<file path="config.mk">
export PLATFORM = asap7
export DESIGN_NAME = iterative_alu_unit
export DESIGN_NICKNAME = d
export VERILOG_FILES = /design/src/rtl/iterative_alu_unit_pkg.sv /design/src/rtl/iterative_alu_unit_addsub.sv /design/src/rtl/iterative_alu_unit.sv
export SDC_FILE = /design/constraint.sdc
export NUM_CORES = 1
export LEC_CHECK = 0
export ABC_AREA = 0
export BUFFER_PORTS_ARGS = -buffer_cell BUFx3_ASAP7_75t_R
export CORE_MARGIN = 2
export CORE_UTILIZATION = 50
export CORNER = BC
export CTS_BUF_LIST = BUFx4_ASAP7_75t_R BUFx8_ASAP7_75t_R
export DETAILED_ROUTE_END_ITERATION = 12
export PLACE_DENSITY = 0.71
export SETUP_SLACK_MARGIN = 40.0
export SKIP_LAST_GASP = 1
export SLEW_MARGIN = 20
export SYNTH_ARGS = -nofsm -noshare
export SYNTH_HDL_FRONTEND = slang
export SYNTH_HIERARCHICAL = 1
export SYNTH_MINIMUM_KEEP_SIZE = 0
export SYNTH_SLANG_ARGS = --single-unit
</file>
<file path="constraint.sdc">
# times in ps, capacitances in fF
create_clock -name clk -period 1310 [get_ports clk]
set_input_delay 262 -clock clk [delete_from_list [all_inputs] [get_ports clk]]
set_output_delay 262 -clock clk [all_outputs]
set_load 1 [all_outputs]
</file>
<file path="src/rtl/iterative_alu_unit_pkg.sv">
// Shared ALU select codes and flag bundle for the iterative execute-stage ALU.
package iterative_alu_unit_pkg;

  typedef enum logic [3:0] {
    ALU_ADD  = 4'd0,
    ALU_SUB  = 4'd1,
    ALU_AND  = 4'd2,
    ALU_OR   = 4'd3,
    ALU_XOR  = 4'd4,
    ALU_SLL  = 4'd5,
    ALU_SRL  = 4'd6,
    ALU_SRA  = 4'd7,
    ALU_SLT  = 4'd8,
    ALU_SLTU = 4'd9
  } alu_sel_e;

  typedef struct packed {
    logic zf;
    logic cf;
    logic vf;
    logic sf;
  } alu_flags_t;

  function automatic logic is_shift(input logic [3:0] sel);
    return sel inside {ALU_SLL, ALU_SRL, ALU_SRA};
  endfunction

endpackage

</file>
<file path="src/rtl/iterative_alu_unit_addsub.sv">
// Shared adder/subtractor: sub=1 computes a + ~b + 1, so cf=1 means no borrow.
module iterative_alu_unit_addsub #(
  parameter int XLEN = 32
) (
  input  logic [XLEN-1:0] a,
  input  logic [XLEN-1:0] b,
  input  logic            sub,
  output logic [XLEN-1:0] sum,
  output logic            cf,
  output logic            vf
);

  logic [XLEN-1:0] b_eff;

  assign b_eff     = sub ? ~b : b;
  assign {cf, sum} = {1'b0, a} + {1'b0, b_eff} + {{XLEN{1'b0}}, sub};
  // Signed overflow: both addends share a sign that the sum does not.
  assign vf        = (a[XLEN-1] == b_eff[XLEN-1]) && (sum[XLEN-1] != a[XLEN-1]);

endmodule

</file>
<file path="src/rtl/iterative_alu_unit.sv">
// Execute-stage ALU: single-cycle arithmetic/logic, iterative shifter of
// SHIFT_STEP bits per cycle, valid/ready on both sides, registered result+flags.
module iterative_alu_unit
  import iterative_alu_unit_pkg::*;
#(
  parameter int XLEN       = 32,
  parameter int SHIFT_STEP = 1
) (
  input  logic            clk,
  input  logic            rst,
  input  logic            flush,
  input  logic            in_valid,
  output logic            in_ready,
  input  logic [3:0]      alu_sel,
  input  logic [XLEN-1:0] op_a,
  input  logic [XLEN-1:0] op_b,
  output logic            out_valid,
  input  logic            out_ready,
  output logic [XLEN-1:0] result,
  output logic            zf,
  output logic            cf,
  output logic            vf,
  output logic            sf,
  output logic            busy
);

  typedef enum logic [1:0] {IDLE, SHIFT, DONE} state_e;

  localparam logic [4:0] STEP = 5'(SHIFT_STEP);

  state_e          state_q, state_d;
  logic [XLEN-1:0] shreg_q, shift_nxt;
  logic [4:0]      count_q, step_k;
  logic [3:0]      shop_q;
  logic [XLEN-1:0] result_q;
  alu_flags_t      flags_q;

  logic            accept;
  logic [XLEN-1:0] as_sum, alu_res;
  logic            as_cf, as_vf, alu_cf, alu_vf;

  iterative_alu_unit_addsub #(.XLEN(XLEN)) u_alu_addsub (
    .a   (op_a),
    .b   (op_b),
    .sub (alu_sel != ALU_ADD),
    .sum (as_sum),
    .cf  (as_cf),
    .vf  (as_vf)
  );

  assign accept = in_valid && in_ready;

  // NOTE: every always_comb output gets a default first, so no path can infer a latch.
  always_comb begin
    alu_res = '0;
    alu_cf  = 1'b0;
    alu_vf  = 1'b0;
    case (alu_sel)
      ALU_ADD, ALU_SUB: begin
        alu_res = as_sum;
        alu_cf  = as_cf;
        alu_vf  = as_vf;
      end
      ALU_AND:  alu_res = op_a & op_b;
      ALU_OR:   alu_res = op_a | op_b;
      ALU_XOR:  alu_res = op_a ^ op_b;
      ALU_SLT:  alu_res = {{(XLEN-1){1'b0}}, as_sum[XLEN-1] ^ as_vf};
      ALU_SLTU: alu_res = {{(XLEN-1){1'b0}}, ~as_cf};
      default:  alu_res = '0;
    endcase
  end

  // Last step clamps to the remaining count; SRA keeps replicating the original sign bit.
  always_comb begin
    step_k = (count_q < STEP) ? count_q : STEP;
    case (shop_q)
      ALU_SLL: shift_nxt = shreg_q << step_k;
      ALU_SRA: shift_nxt = $signed(shreg_q) >>> step_k;
      default: shift_nxt = shreg_q >> step_k;
    endcase
  end

  always_comb begin
    state_d = state_q;
    case (state_q)
      IDLE: if (accept) begin
        state_d = (is_shift(alu_sel) && op_b[4:0] != 5'd0) ? SHIFT : DONE;
      end
      SHIFT: begin
        if (flush)                  state_d = IDLE;
        else if (count_q == step_k) state_d = DONE;
      end
      DONE: if (flush || out_ready) state_d = IDLE;
      default: state_d = IDLE;
    endcase
  end

  // NOTE: sequential state is assigned with <= so every register samples pre-edge values.
  always_ff @(posedge clk or negedge rst) begin
    if (!rst) begin
      state_q  <= IDLE;
      shreg_q  <= '0;
      count_q  <= '0;
      shop_q   <= ALU_ADD;
      result_q <= '0;
      flags_q  <= '0;
    end else begin
      state_q <= state_d;
      if (accept) begin
        if (is_shift(alu_sel)) begin
          shreg_q <= op_a;
          count_q <= op_b[4:0];
          shop_q  <= alu_sel;
          if (op_b[4:0] == 5'd0) begin
            result_q <= op_a;
            flags_q  <= '{zf: (op_a == '0), cf: 1'b0, vf: 1'b0, sf: op_a[XLEN-1]};
          end
        end else begin
          result_q <= alu_res;
          flags_q  <= '{zf: (alu_res == '0), cf: alu_cf, vf: alu_vf, sf: alu_res[XLEN-1]};
        end
      end else if (state_q == SHIFT && !flush) begin
        shreg_q <= shift_nxt;
        count_q <= count_q - step_k;
        if (count_q == step_k) begin
          result_q <= shift_nxt;
          flags_q  <= '{zf: (shift_nxt == '0), cf: 1'b0, vf: 1'b0, sf: shift_nxt[XLEN-1]};
        end
      end
    end
  end

  assign in_ready  = (state_q == IDLE) && !flush;
  assign out_valid = (state_q == DONE);
  assign busy      = (state_q != IDLE);
  assign result    = result_q;
  assign zf        = flags_q.zf;
  assign cf        = flags_q.cf;
  assign vf        = flags_q.vf;
  assign sf        = flags_q.sf;

endmodule

</file>
[Word level (Yosys, flattened, before mapping)]
Cells that the tools add are included.
W data, S select, Z words.
Cells by class
  reduce and logical (&&, ||, !) cells: 24
  add/sub/neg operators: 3
  shifts and indexed selects: 3
  equal/unequal tests: 21
  order comparisons: 1
  bitwise gates (word level): 6
  mux-type cells: 28
Operator list (number)
  $mux W32: 9
  $pmux W32 S6: 1
  $logic_not A32 Y1: 3
  $pmux W32 S2: 1
  $add A32 B32 Y33: 1
  $add A33 B1 Y33: 1
  $and A32 B32 Y32: 1
  $not A32 Y32: 1
  $or A32 B32 Y32: 1
  $shl A32 B5 Y32: 1
  $shr A32 B5 Y32: 1
  $sshr A32 B5 Y32: 1
  $xor A32 B32 Y32: 1
  $eq A4 B3 Y1 const B: 6
  $mux W4: 5
  $mux W5: 4
  $mux W2: 5
  $eq A4 B2 Y1 const B: 2
  $eq A4 B4 Y1 const B: 2
  $pmux W2 S3: 1
  $reduce_and A3 Y1: 2
  $reduce_bool A2 Y1: 3
  $eq A5 B5 Y1: 1
  $logic_and A1 B1 Y1: 5
  other kinds (24): 27
Word-level totals
  output and inout bits: 39
  logic and storage cells: 95
  flip-flop bits (word level): 79
  bits of input ports: 73

[Logic depth before layout (Yosys ltp)]
Gate-level depths: netlist of run 1.
  depth after elaboration: 11
  gate-level depth with buffers: 25
  mapped depth without buffers: 19

[Hierarchy]
Netlist of run 1, hierarchy kept.
By module, submodules not included
  iterative_alu_unit: sequential area each 29.568 um^2, cells an instance 848, area each 103.328 um^2, times used 1
  iterative_alu_unit_addsub: sequential area each 0.000 um^2, cells an instance 551, area each 60.536 um^2, times used 1

[Least setup slack after synthesis of run 1]
No wires, ideal clock.
  kind: input -> register
  from: input alu_sel[1]
  to: register flags_q (netlist bit zf)
  path buffers: 7
  data required time: 1294.7 ps
  cell stages on the path: 25
  library setup time: 15.3 ps
  data arrival time: 797.7 ps
  slack: 497.0 ps
  path through: BUFx6f > NOR3x2 > BUFx2 > NAND2x1 > BUFx6f > BUFx2 > BUFx2 > BUFx2 > BUFx2 > XOR2x2 > FAx1 > NAND2x1 > MAJx2 > AO32x1 > OA211x2 > OA211x2 > AOI21x1 > OAI21x1 > NAND2x1 > OA211x2 > OA211x2 > OR5x1 > OR5x1 > OR4x1 > NAND3x1
On the way
  elaborated cells on any way between the ends: 27
  those cells by class: 2 x add/sub; 12 x eq/ne; 4 x mux; 2 x bitwise; 7 x reduce/logical
RTL lines
  start: declaration: RTL line iterative_alu_unit.sv:14  | input logic [3:0] alu_sel,
  $reduce_bool A4 Y1 (*): RTL line iterative_alu_unit.sv:45  | .sub (alu_sel != ALU_ADD),
  $mux W32: RTL line iterative_alu_unit_addsub.sv:15  | assign b_eff = sub ? ~b : b;
  $add A32 B32 Y33: RTL line iterative_alu_unit_addsub.sv:16  | assign {cf, sum} = {1'b0, a} + {1'b0, b_eff} + {{XLEN{1'b0}}, sub};
  $add A33 B1 Y33 (*): RTL line iterative_alu_unit_addsub.sv:16
  net as_cf: RTL line iterative_alu_unit.sv:40  | logic as_cf, as_vf, alu_cf, alu_vf;
  $not A1 Y1 (*): RTL line iterative_alu_unit.sv:68  | ALU_SLTU: alu_res = {{(XLEN-1){1'b0}}, ~as_cf};
  $pmux W32 S6 (*): RTL line iterative_alu_unit.sv:58  | case (alu_sel)
  $logic_not A32 Y1 (*): RTL line iterative_alu_unit.sv:120  | flags_q <= '{zf: (alu_res == '0), cf: alu_cf, vf: alu_vf, sf: alu_res[XLEN-1]};
  $mux W4 (*): RTL line iterative_alu_unit.sv:110  | if (is_shift(alu_sel)) begin
  $mux W4 (*): RTL line iterative_alu_unit.sv:109  | if (accept) begin
  end signal: assignment: RTL line iterative_alu_unit.sv:116  | flags_q <= '{zf: (op_a == '0), cf: 1'b0, vf: 1'b0, sf: op_a[XLEN-1]};
  end signal: assignment: RTL line iterative_alu_unit.sv:120
  end signal: assignment: RTL line iterative_alu_unit.sv:127  | flags_q <= '{zf: (shift_nxt == '0), cf: 1'b0, vf: 1'b0, sf: shift_nxt[XLEN-1]};
  end: declaration: RTL line iterative_alu_unit.sv:36  | alu_flags_t flags_q;
The timed path passes the listed nets; every way through them passes the cells marked *.
A chain may end at the register's enable or synchronous reset.

[Worst setup path after layout of run 1]
  from: input alu_sel[2]
  to: register flags_q (netlist bit zf)
On the way
  longest elaborated chain between the ends: 11
  elaborated cells on any way between the ends: 27
  those cells by class: 2 x add/sub; 12 x eq/ne; 4 x mux; 2 x bitwise; 7 x reduce/logical
RTL lines
  $reduce_bool A4 Y1 (*): RTL line iterative_alu_unit.sv:45
  $mux W32: RTL line iterative_alu_unit_addsub.sv:15
  $add A32 B32 Y33: RTL line iterative_alu_unit_addsub.sv:16
  $add A33 B1 Y33: RTL line iterative_alu_unit_addsub.sv:16
  $ne A1 B1 Y1: RTL line iterative_alu_unit_addsub.sv:18  | assign vf = (a[XLEN-1] == b_eff[XLEN-1]) && (sum[XLEN-1] != a[XLEN-1]);
  $logic_and A1 B1 Y1 (*): RTL line iterative_alu_unit_addsub.sv:18
  net as_vf: RTL line iterative_alu_unit.sv:40
  $xor A1 B1 Y1 (*): RTL line iterative_alu_unit.sv:67  | ALU_SLT: alu_res = {{(XLEN-1){1'b0}}, as_sum[XLEN-1] ^ as_vf};
  $pmux W32 S6 (*): RTL line iterative_alu_unit.sv:58
  $logic_not A32 Y1 (*): RTL line iterative_alu_unit.sv:120
  $mux W4 (*): RTL line iterative_alu_unit.sv:110
  $mux W4 (*): RTL line iterative_alu_unit.sv:109
Marked as above.

==> reports/metrics.csv, run 1 <==
stage,metric,value,unit
timing,setup violators final,0,
final_layout,number of diodes,0,
critical_path,reg2reg setup slack,925,ps
die,effective utilization at floorplan,0.510,
flow_run,Max Cap Viol,0,
synthesis,post-synthesis compound-gate area fraction,0.327,
final_layout,post-synthesis to final-layout area growth,6.70,%
placed_design,HPWL after detailed placement,3570,um
clock_network,number of gates resized after cts,0,
routing,post-detailed-route via-to-cell ratio,9.21,
synthesis,combinational family with the most area after synthesis,compound AO/OA/AOI/OAI gates,
clock_network,sink count of the clock tree,78,
routing,Initial DRT Pass Iterations,4,
synthesis,number of synthesized register bits,78,
synthesis,Post-Synthesis Cells,1399,
routing,count of nets left with antenna violations after detail routing,0,
timing,fmax,1190,MHz
die,die boundary width,22.1,um
power_and_ir_drop,clock network fraction of total power,0.073,
power_and_ir_drop,Switching Share,0.418,
critical_path,Worst R2R End,shreg_q[28],
routing,number of DRC violations after detailed-routing iteration 0,556,
routing,aggregate routed wire length,4740,um
clock_network,cell at the root of the clock tree,BUFx4,
grt,maximum number of pins on one net before global-route repair,79,
synthesis,xor/xnor cell area share of the yosys netlist,0.113,
timing,headroom to the max-slew limit,0.213,
timing,unrepaired setup endpoints after global routing,false,
synthesis,post-synthesis simple-gate area fraction,0.295,
placed_design,placed inst area,174,um^2
die,Core Box Area,321,um^2
clock_network,maximum count of clock buffers along a single path,2,
clock_network,Hold Buf Count CTS,0,
routing,routed len/inst,2.88,um
final_layout,final core utilization,0.544,
run_status,outcome,"complete, no violations",
timing,final-report hold violation count,0,
placed_design,final weighted congestion in routability-driven placement,0.620,
die,die extent in y,22.1,um
critical_path,classification of the worst setup path,in2reg,
placed_design,total placed cells including tap cells,1630,
clock_network,post-CTS setup repair buffer count,0,
grt,total gr overflow,0,
timing,number of max-slew violations in the final report,0,
min_path,Min-Delay Path Depth,1,
grt,global-route wire length before repair,7020,um
routing,detailed-route via count,15100,
die,I/O pins,112,
power_and_ir_drop,internal power component,412,uW
timing,portion of the clock cycle consumed by the worst path in the final layout,0.640,
clock_network,clock latency at the later pin of the worst-skew pair,50,ps
power_and_ir_drop,power density over cell area,4050,nW/um^2
synthesis,synthesized-area fraction occupied by adder cells,0.00285,
placed_design,number of I/O port buffers,111,
die,Die Area,489,um^2
critical_path,Worst EP required,1344,ps
critical_path,crit path DAT,873,ps
synthesis,fraction of registers with async set/reset,1.00,
power_and_ir_drop,total net switching power,296,uW
power_and_ir_drop,leakage power,0.109,uW
synthesis,sequential fraction of the synthesis area,0.180,
power_and_ir_drop,largest vdd supply drop,1.11,mV
clock_network,count of H-tree levels built during CTS,3,
critical_path,capturing element type of the critical path,flip-flop,
final_layout,post-layout instance count excluding filler cells,1644,
final_layout,"final std cell area, no fill",175,um^2
critical_path,Crit Reg-Reg Startpoint,state_q[1],
die,Core Rows,66,
synthesis,Yosys warnings,33,
clock_network,number of CTS-inserted buffers,9,
power_and_ir_drop,proportion of power drawn by combinational gates,0.679,
synthesis,post-synth cell types,48,
final_layout,net count reported at finish,1583,
timing,shortest period the worst path allows,839,ps
timing,worst-margin pin slew,252,ps
routing,number of remaining DRC errors,0,
critical_path,crit path max fanout,69,
timing,setup TNS after final layout,0,ps
clock_network,CTS tree,done,
final_layout,fraction of final layout cells sized beyond drive strength 1,0.367,
synthesis,synthesized cell area,164,um^2
min_path,Hold Crit Endpoint,result[6],
power_and_ir_drop,relative contribution of sequential cells to total power,0.248,
critical_path,Worst R2R Path Depth,6,
critical_path,startpoint type of the worst setup path,input port,
grt,global router's overall resource usage,0.112,
grt,vias in the first global route,12600,
synthesis,synthesized area per cell,0.117,um^2
clock_network,Clock Pin Slew Worst Setup and Hold Paths,20,ps
min_path,launch instance of the worst min-delay path,result[6],
timing,worst-case clock skew,4.51,ps
synthesis,leading register cell type out of synthesis,DFFASRHQNx1,
min_path,HP Class,reg2reg,
[layout by cell type (no fill, tap or decap), drive strengths merged, types with 40 or more instances in the layout]
cell type	n
AND2	107
AND3	50
AO21	149
AO221	73
BUF	124
DFFASRHQN	78
INV	136
NAND2	79
NOR2	46
OA21	46
OA211	112
OR3	40
OR4	47
OR5	42
TIEHI	78
XNOR2	83
[synthesized netlist by cell type (22+ instances only)]
cell / number / area [um^2]
AND2x2: 106 / 9.27
AND3x1: 50 / 4.37
AND4x1: 27 / 2.76
AND5x1: 22 / 2.57
AO21x1: 149 / 13.0
AO221x1: 73 / 10.6
AO32x1: 32 / 3.73
BUFx2: 67 / 4.88
DFFASRHQNx1: 78 / 29.6
INVx1: 128 / 5.60
NAND2x1: 78 / 6.82
NOR2x1: 45 / 3.94
OA211x2: 112 / 13.1
OA21x2: 46 / 4.69
OR2x2: 38 / 3.32
OR3x1: 40 / 3.50
OR4x1: 47 / 4.80
OR5x1: 42 / 4.90
XNOR2x2: 72 / 11.5
XOR2x2: 31 / 4.97
[flip-flops by register name, summed over array words and instances (netlist names)]
| signal | count |
|---|---|
| shop_q | 4 |
| shreg_q | 32 |
| cf | 1 |
| zf | 1 |
| result | 32 |
| count_q | 5 |
| vf | 1 |
| state_q | 2 |
[power groups by stage]
stage,logic [uW],registers (uW),clock network [uW]
6_report,481,175,51.8
3_3_place_gp,473,176,0
5_1_grt,497,177,54.7
3_5_place_dp,475,177,0
2_1_floorplan,395,165,0
4_1_cts,476,175,52.2
[layer usage]
metal / wire (um) / global-route usage / part of all wire
M7: 0 / 0 / 0
M6: 1 / 0 / 0.00021
M5: 153 / 0.0240 / 0.032
M4: 605 / 0.0214 / 0.13
M3: 2360 / 0.232 / 0.50
M2: 1620 / 0.262 / 0.34
[area by class of cell]
cell class                      instances  area, um^2
Clock buffer                           10        1.02
Clock inverter                          4       0.306
Fill cell                            1814         147
Inverter                              132        5.86
Multi-Input combinational cell       1096         121
Sequential cell                        78        29.6
Tap cell                              132        3.85
Tie cell                               78        3.41
Timing Repair Buffer                  114        9.97
[metrics by stage]
step	total power (uW)	setup slack [ps]	hold slack, ps
floorplan	560	497	38.0
global placement	650	448	39.1
detailed placement	652	441	39.4
CTS	703	491	39.6
global route	729	468	40.7
finish	708	471	39.5
[worst max-delay path: stages]
cell and delay, ps:
BUFx3 33, NOR3x2 64, NAND2x2 55, BUFx3 54, AND3x1 37, AO21x1 22
AOI211x1 10, AO221x1 27, OA211x2 28, OA211x2 28, AO22x2 21, XOR2x2 20
OA211x2 22, OA211x2 22, OR5x1 35, OR5x1 27, OR4x1 30, NAND3x1 10
[worst max path at each step]
| stage | from | to | slack (ps) |
|---|---|---|---|
| after floorplan | alu_sel[1] | zf | 497 |
| after global placement | alu_sel[2] | zf | 448 |
| after detailed placement | alu_sel[2] | zf | 441 |
| after CTS | alu_sel[2] | zf | 491 |
| after global routing | alu_sel[2] | zf | 468 |
| final | alu_sel[2] | zf | 471 |
[kinds of logic after synthesis]
logic type / after synthesis
flops: 78
compound gates: 471
fa+ha+maj: 3
simple gates: 508
buf+inv: 224
other cells: 1
xor+xnor: 114
Power figures use the tool's default switching activity.
==> run 2: changes to the inputs <==
--- a/config.mk
+++ b/config.mk
@@ -12,7 +12,7 @@
 export CORNER = BC
 export CTS_BUF_LIST = BUFx4_ASAP7_75t_R BUFx8_ASAP7_75t_R
 export DETAILED_ROUTE_END_ITERATION = 12
-export PLACE_DENSITY = 0.71
+export PLACE_DENSITY = 0.73
 export SETUP_SLACK_MARGIN = 40.0
 export SKIP_LAST_GASP = 1
 export SLEW_MARGIN = 20
==> constraint.sdc (replaced) <==
# times in ps, capacitances in fF
create_clock -name clk -period 680 [get_ports clk]
set_input_delay 136 -clock clk [delete_from_list [all_inputs] [get_ports clk]]
set_output_delay 136 -clock clk [all_outputs]
set_load 1 [all_outputs]
==> run 2 against run 1 <==
Wire length increased by 0.53%. Die area unchanged. Clock power is 100% higher. Global-route usage up 0.11 points. Final area rose by 0.40%. Power up 94%. Worst setup slack lost 380 ps. First-iteration DRC count is the same. Highest routed layer is now M5. Flip-flop and latch count did not move.
==> reports/metrics.csv, run 2 (synthesis results as in run 1) <==
stage,metric,value,unit,change
clock_network,post-CTS setup repair buffer count,0,,unchanged
timing,setup violators final,0,,unchanged
critical_path,Worst R2R Path Depth,6,,unchanged
final_layout,net count reported at finish,1588,,+0.32%
critical_path,capturing element type of the critical path,flip-flop,,
power_and_ir_drop,total net switching power,573,uW,+93%
routing,count of nets left with antenna violations after detail routing,0,,unchanged
timing,portion of the clock cycle consumed by the worst path in the final layout,0.873,,
power_and_ir_drop,relative contribution of sequential cells to total power,0.247,,about the same
final_layout,most common library cell in the layout ignoring fill and taps,AO21x1,,
clock_network,number of CTS-inserted buffers,9,,unchanged
die,Core Box Area,321,um^2,unchanged
power_and_ir_drop,proportion of power drawn by combinational gates,0.677,,-0.002
clock_network,clock latency at the later pin of the worst-skew pair,49,ps,about the same
grt,global router's overall resource usage,0.113,,+0.00111
placed_design,number of I/O port buffers,111,,unchanged
clock_network,count of H-tree levels built during CTS,3,,unchanged
timing,unrepaired setup endpoints after global routing,false,,
routing,length of routed wiring on M2,1630,um,+0.68%
min_path,HP Class,reg2reg,,
min_path,Min-Delay Path Depth,1,,unchanged
die,die extent in y,22.1,um,unchanged
critical_path,crit path DAT,628,ps,-245 ps
grt,global-route wire length before repair,7070,um,+0.78%
placed_design,HPWL after detailed placement,3610,um,+1.0%
routing,number of DRC violations after detailed-routing iteration 0,556,,unchanged
timing,slack of the critical path,86.5,ps,-385 ps
clock_network,sink count of the clock tree,78,,unchanged
clock_network,number of gates resized after cts,0,,unchanged
placed_design,final weighted congestion in routability-driven placement,0.617,,-0.50%
critical_path,Worst EP required,714,ps,-630 ps
power_and_ir_drop,Switching Share,0.418,,-0.000614
timing,worst-margin pin slew,217,ps,-35.2 ps
run_status,outcome,"complete, no violations",,
placed_design,placed inst area,174,um^2,+0.32%
final_layout,post-synthesis to final-layout area growth,7.13,%,
power_and_ir_drop,leakage power,0.110,uW,+0.73%
die,Die Area,489,um^2,unchanged
clock_network,Clock Pin Slew Worst Setup and Hold Paths,19,ps,about the same
timing,number of max-slew violations in the final report,0,,unchanged
timing,final-report hold violation count,0,,unchanged
die,effective utilization at floorplan,0.510,,unchanged
power_and_ir_drop,internal power component,799,uW,+94%
timing,shortest period the worst path allows,593,ps,
final_layout,count of filler cells inserted in the layout,1827,,+0.72%
critical_path,classification of the worst setup path,in2reg,,
routing,M3 Routed Length,2360,um,-0.30%
final_layout,number of diodes,0,,unchanged
routing,wire length on M4,580,um,-4.1%
routing,post-detailed-route via-to-cell ratio,9.12,,-1.0%
die,Core Rows,66,,unchanged
routing,number of remaining DRC errors,0,,unchanged
placed_design,worst-case setup slack after placement,63.5,ps,-378 ps
die,die boundary width,22.1,um,unchanged
timing,fmax,1680,MHz,
power_and_ir_drop,clock network fraction of total power,0.077,,+0.004
routing,routed len/inst,2.89,um,+0.16%
timing,headroom to the max-slew limit,0.323,,+0.110
routing,detailed-route via count,15000,,-0.65%
clock_network,Hold Buf Count CTS,0,,unchanged
grt,vias in the first global route,12800,,+1.5%
power_and_ir_drop,power density over cell area,7820,nW/um^2,+93%
critical_path,startpoint type of the worst setup path,input port,,
grt,maximum number of pins on one net before global-route repair,79,,unchanged
die,I/O pins,112,,unchanged
clock_network,maximum count of clock buffers along a single path,2,,unchanged
final_layout,final core utilization,0.546,,+0.00218
critical_path,crit path max fanout,58,,-16%
power_and_ir_drop,largest vdd supply drop,2.44,mV,+120%
routing,aggregate routed wire length,4770,um,+0.53%
final_layout,fraction of final layout cells sized beyond drive strength 1,0.370,,+0.00250
grt,total gr overflow,0,,unchanged
timing,worst-case clock skew,3.40,ps,-1.12 ps
flow_run,Max Cap Viol,0,,unchanged
clock_network,CTS tree,done,,
final_layout,most used cells in the layout excluding fill and tap cells,"AO21x1 (149), INVx1 (128), BUFx3 (117), OA211x2 (112), AND2x2 (106)",,
final_layout,"final std cell area, no fill",176,um^2,+0.40%
timing,setup TNS after final layout,0,ps,unchanged
clock_network,cell at the root of the clock tree,BUFx4,,
routing,Initial DRT Pass Iterations,4,,unchanged
## run 2: cell count changes in the layout (fill, tap and decap cells not counted), sizes merged
cell | previous run | this run
BUF | 124 | 130
## run 2: final timing paths
check                            from           to  slack (ps)
setup / recovery           alu_sel[1]           zf          87
hold / removal              result[7]    result[7]          40
setup reg to reg           state_q[1]  shreg_q[28]         305
hold reg to reg             result[7]    result[7]          40
max in group asynchronous         rst   result[15]         521
min in group asynchronous         rst    result[4]         112
## run 2: cell type report
class / count / area [um^2] / share of cell area
repair buffers: 119 / 10.5 / 0.0600
clock inverters: 4 / 0.277 / 0.00158
clock buffers: 11 / 1.20 / 0.00681
inverters: 132 / 5.86 / 0.0334
multi-input cells: 1096 / 121 / 0.688
flip-flops and latches: 78 / 29.6 / 0.168
tie cells: 78 / 3.41 / 0.0194
well taps: 132 / 3.85 / 0.0219
## run 2: worst max-delay path: stages
cell and delay (ps):
BUFx3 27, NOR3x2 25, NAND2x2 20, BUFx6f 22, AND3x1 35, AO21x1 22, AOI211x1 10, AO221x1 27
OA211x2 28, OA211x2 28, AO22x2 21, XOR2x2 20, OA211x2 21, OA211x2 22, OR5x1 35, OR5x1 28
OR4x1 29, NAND3x1 10
## run 2: layer usage
| layer | GRT usage | up-vias | part of all wire |
|---|---|---|---|
| M7 | 0 | - | 0 |
| M6 | 0 | 0 | 0 |
| M5 | 0.0315 | 0 | 0.042 |
| M4 | 0.0208 | 158 | 0.12 |
| M3 | 0.233 | 1324 | 0.49 |
| M2 | 0.259 | 8177 | 0.34 |
| M1 | - | 5381 | - |
## run 2: power by group through the flow
stage	Sequential [uW]	Combinational, uW	Clock, uW
6_report	338	928	105
5_1_grt	342	957	111
4_1_cts	337	918	105
3_3_place_gp	340	910	0
2_1_floorplan	319	761	0
3_5_place_dp	342	915	0
## run 2: through the flow
step	cells	power, uW	hold WS (ps)
after floorplan	1476	1080	38.0
after global placement	1635	1250	39.1
after detailed placement	1635	1260	39.3
after CTS	1650	1360	39.5
after global routing	1650	1410	40.2
final	1650	1370	39.5
==> run 3: changes to the inputs <==
--- a/config.mk
+++ b/config.mk
@@ -10,12 +10,10 @@
 export CORE_MARGIN = 2
 export CORE_UTILIZATION = 50
 export CORNER = BC
-export CTS_BUF_LIST = BUFx4_ASAP7_75t_R BUFx8_ASAP7_75t_R
 export DETAILED_ROUTE_END_ITERATION = 12
 export PLACE_DENSITY = 0.73
 export SETUP_SLACK_MARGIN = 40.0
 export SKIP_LAST_GASP = 1
-export SLEW_MARGIN = 20
 export SYNTH_ARGS = -nofsm -noshare
 export SYNTH_HDL_FRONTEND = slang
 export SYNTH_HIERARCHICAL = 1
==> run 3 against run 2 <==
Critical path depth unchanged. Wire length down 0.15%. Global-route usage about the same. Die area unchanged. Clock skew up 0.18 ps. Utilization up 0.10 points.
==> reports/metrics.csv, run 3 (synthesis results as in run 1) <==
stage,metric,value,unit,change
run_status,outcome,"complete, no violations",,
power_and_ir_drop,relative contribution of sequential cells to total power,0.244,,-0.003
grt,global router's overall resource usage,0.113,,about the same
critical_path,cell with the biggest individual delay on the critical path,OR5x1,,
power_and_ir_drop,internal power component,816,uW,+2.1%
routing,aggregate routed wire length,4760,um,-0.15%
grt,vias in the first global route,12700,,-0.047%
timing,portion of the clock cycle consumed by the worst path in the final layout,0.859,,-0.0137
power_and_ir_drop,Switching Share,0.412,,-0.00575
critical_path,Worst EP required,713,ps,about the same
die,die extent in y,22.1,um,unchanged
critical_path,classification of the worst setup path,in2reg,,
clock_network,Clock Pin Slew Worst Setup and Hold Paths,19,ps,about the same
die,effective utilization at floorplan,0.510,,unchanged
clock_network,CTS tree,done,,
final_layout,count of filler cells inserted in the layout,1825,,-0.11%
clock_network,Hold Buf Count CTS,0,,unchanged
final_layout,number of diodes,0,,unchanged
timing,headroom to the max-slew limit,0.349,,+0.0262
critical_path,kind of cell with the highest combined delay on the critical path,simple AND/OR/NAND/NOR gates,,
placed_design,number of I/O port buffers,111,,unchanged
timing,setup TNS after final layout,0,ps,unchanged
timing,fmax,1710,MHz,+1.6%
final_layout,"final std cell area, no fill",176,um^2,+0.18%
final_layout,most used cells in the layout excluding fill and tap cells,"AO21x1 (149), INVx1 (128), BUFx3 (117), OA211x2 (112), AND2x2 (106)",,
die,Core Box Area,321,um^2,unchanged
timing,worst-case clock skew,3.58,ps,+0.182 ps
timing,unrepaired setup endpoints after global routing,false,,
final_layout,most common library cell in the layout ignoring fill and taps,AO21x1,,
power_and_ir_drop,leakage power,0.110,uW,+0.33%
critical_path,crit path DAT,618,ps,-10 ps
final_layout,fraction of final layout cells sized beyond drive strength 1,0.370,,unchanged
routing,detailed-route via count,15100,,+0.56%
clock_network,number of gates resized after cts,0,,unchanged
clock_network,cell at the root of the clock tree,BUFx4,,
critical_path,startpoint type of the worst setup path,input port,,
placed_design,final weighted congestion in routability-driven placement,0.617,,unchanged
timing,final-report hold violation count,0,,unchanged
critical_path,number of buffers and inverters on the critical path,2,,unchanged
die,Core Rows,66,,unchanged
power_and_ir_drop,proportion of power drawn by combinational gates,0.668,,-0.009
clock_network,post-CTS setup repair buffer count,0,,unchanged
critical_path,chain of cells forming the critical path,"BUFx3, NOR3x2, NAND2x2, BUFx6f, AND3x1, AO21x1, AOI211x1, AO221x1, OA211x2, OA211x2, AO22x2, XOR2x2, OA211x2, OA211x2, OR5x1, OR5x1, OR4x1, NAND3x1",,
routing,number of DRC violations after detailed-routing iteration 0,621,,+12%
power_and_ir_drop,largest vdd supply drop,2.47,mV,+1.2%
critical_path,stage delay of the slowest cell on the critical path,35,ps,about the same
clock_network,number of CTS-inserted buffers,9,,unchanged
power_and_ir_drop,clock network fraction of total power,0.088,,+0.011
critical_path,Crit path top cell by count,OA211x2,,
flow_run,Max Cap Viol,0,,unchanged
timing,shortest period the worst path allows,584,ps,-9.31 ps
power_and_ir_drop,power density over cell area,7890,nW/um^2,+0.92%
critical_path,crit path max fanout,58,,unchanged
clock_network,count of H-tree levels built during CTS,3,,unchanged
routing,post-detailed-route via-to-cell ratio,9.17,,+0.56%
placed_design,HPWL after detailed placement,3610,um,unchanged
clock_network,sink count of the clock tree,78,,unchanged
clock_network,maximum count of clock buffers along a single path,2,,unchanged
clock_network,clock latency at the later pin of the worst-skew pair,49,ps,about the same
die,die boundary width,22.1,um,unchanged
routing,number of remaining DRC errors,0,,unchanged
die,Die Area,489,um^2,unchanged
timing,setup violators final,0,,unchanged
routing,count of nets left with antenna violations after detail routing,0,,unchanged
grt,global-route wire length before repair,7070,um,about the same
grt,total gr overflow,0,,unchanged
min_path,HP Class,reg2reg,,
final_layout,post-synthesis to final-layout area growth,7.32,%,
placed_design,placed inst area,174,um^2,unchanged
power_and_ir_drop,total net switching power,571,uW,-0.28%
timing,worst-margin pin slew,208,ps,-8.39 ps
final_layout,net count reported at finish,1588,,unchanged
routing,Initial DRT Pass Iterations,4,,unchanged
critical_path,capturing element type of the critical path,flip-flop,,
routing,routed len/inst,2.88,um,-0.15%
die,I/O pins,112,,unchanged
grt,maximum number of pins on one net before global-route repair,79,,unchanged
timing,number of max-slew violations in the final report,0,,unchanged
run 3: cell types whose count changed in the layout (fill, tap and decap cells not counted):
cell / previous run / this run
INVx2: 4 / 2
BUFx12: 0 / 2
BUFx2: 0 / 1
BUFx4: 10 / 9
run 3: path summary, 6_finish.rpt:
check	startpoint	to	slack, ps	depth (start not counted)
max	alu_sel[1]	zf	96	18
min	result[7]	result[7]	39	1
max reg2reg	state_q[1]	shreg_q[28]	301	6
min reg2reg	result[7]	result[7]	39	1
max in group asynchronous	rst	shreg_q[18]	519	1
min in group asynchronous	rst	result[4]	114	1
run 3: cell type report:
class / instances / area [um^2] / share of cell area
flip-flops and latches: 78 / 29.6 / 0.168
clock buffers: 13 / 1.63 / 0.00929
repair buffers: 119 / 10.5 / 0.0599
multi-input cells: 1096 / 121 / 0.687
clock inverters: 2 / 0.160 / 0.000912
tie cells: 78 / 3.41 / 0.0194
well taps: 132 / 3.85 / 0.0219
inverters: 132 / 5.86 / 0.0333
run 3: routing by layer:
| metal | GRT usage | wire length [um] |
|---|---|---|
| M2 | 0.260 | 1600 |
| M3 | 0.232 | 2350 |
| M4 | 0.0196 | 603 |
| M5 | 0.0332 | 206 |
| M6 | 0 | 0 |
| M7 | 0 | 0 |
run 3: metrics by stage:
step                worst slack, ps  hold slack, ps  instances   util  power, uW
global route                   98.7            40.2       1650  0.547       1430
floorplan                      40.3            38.0       1476      -       1080
finish                         95.8            39.5       1650  0.547       1390
CTS                             113            39.5       1650  0.547       1380
detailed placement             63.5            39.3       1635  0.542       1260
global placement               70.5            39.1       1635  0.542       1250
run 3: power by group through the flow:
stage	clock network (uW)	registers [uW]	logic [uW]
2_1_floorplan	0	319	761
3_5_place_dp	0	342	915
5_1_grt	128	342	957
3_3_place_gp	0	340	910
4_1_cts	122	337	918
6_report	122	338	926
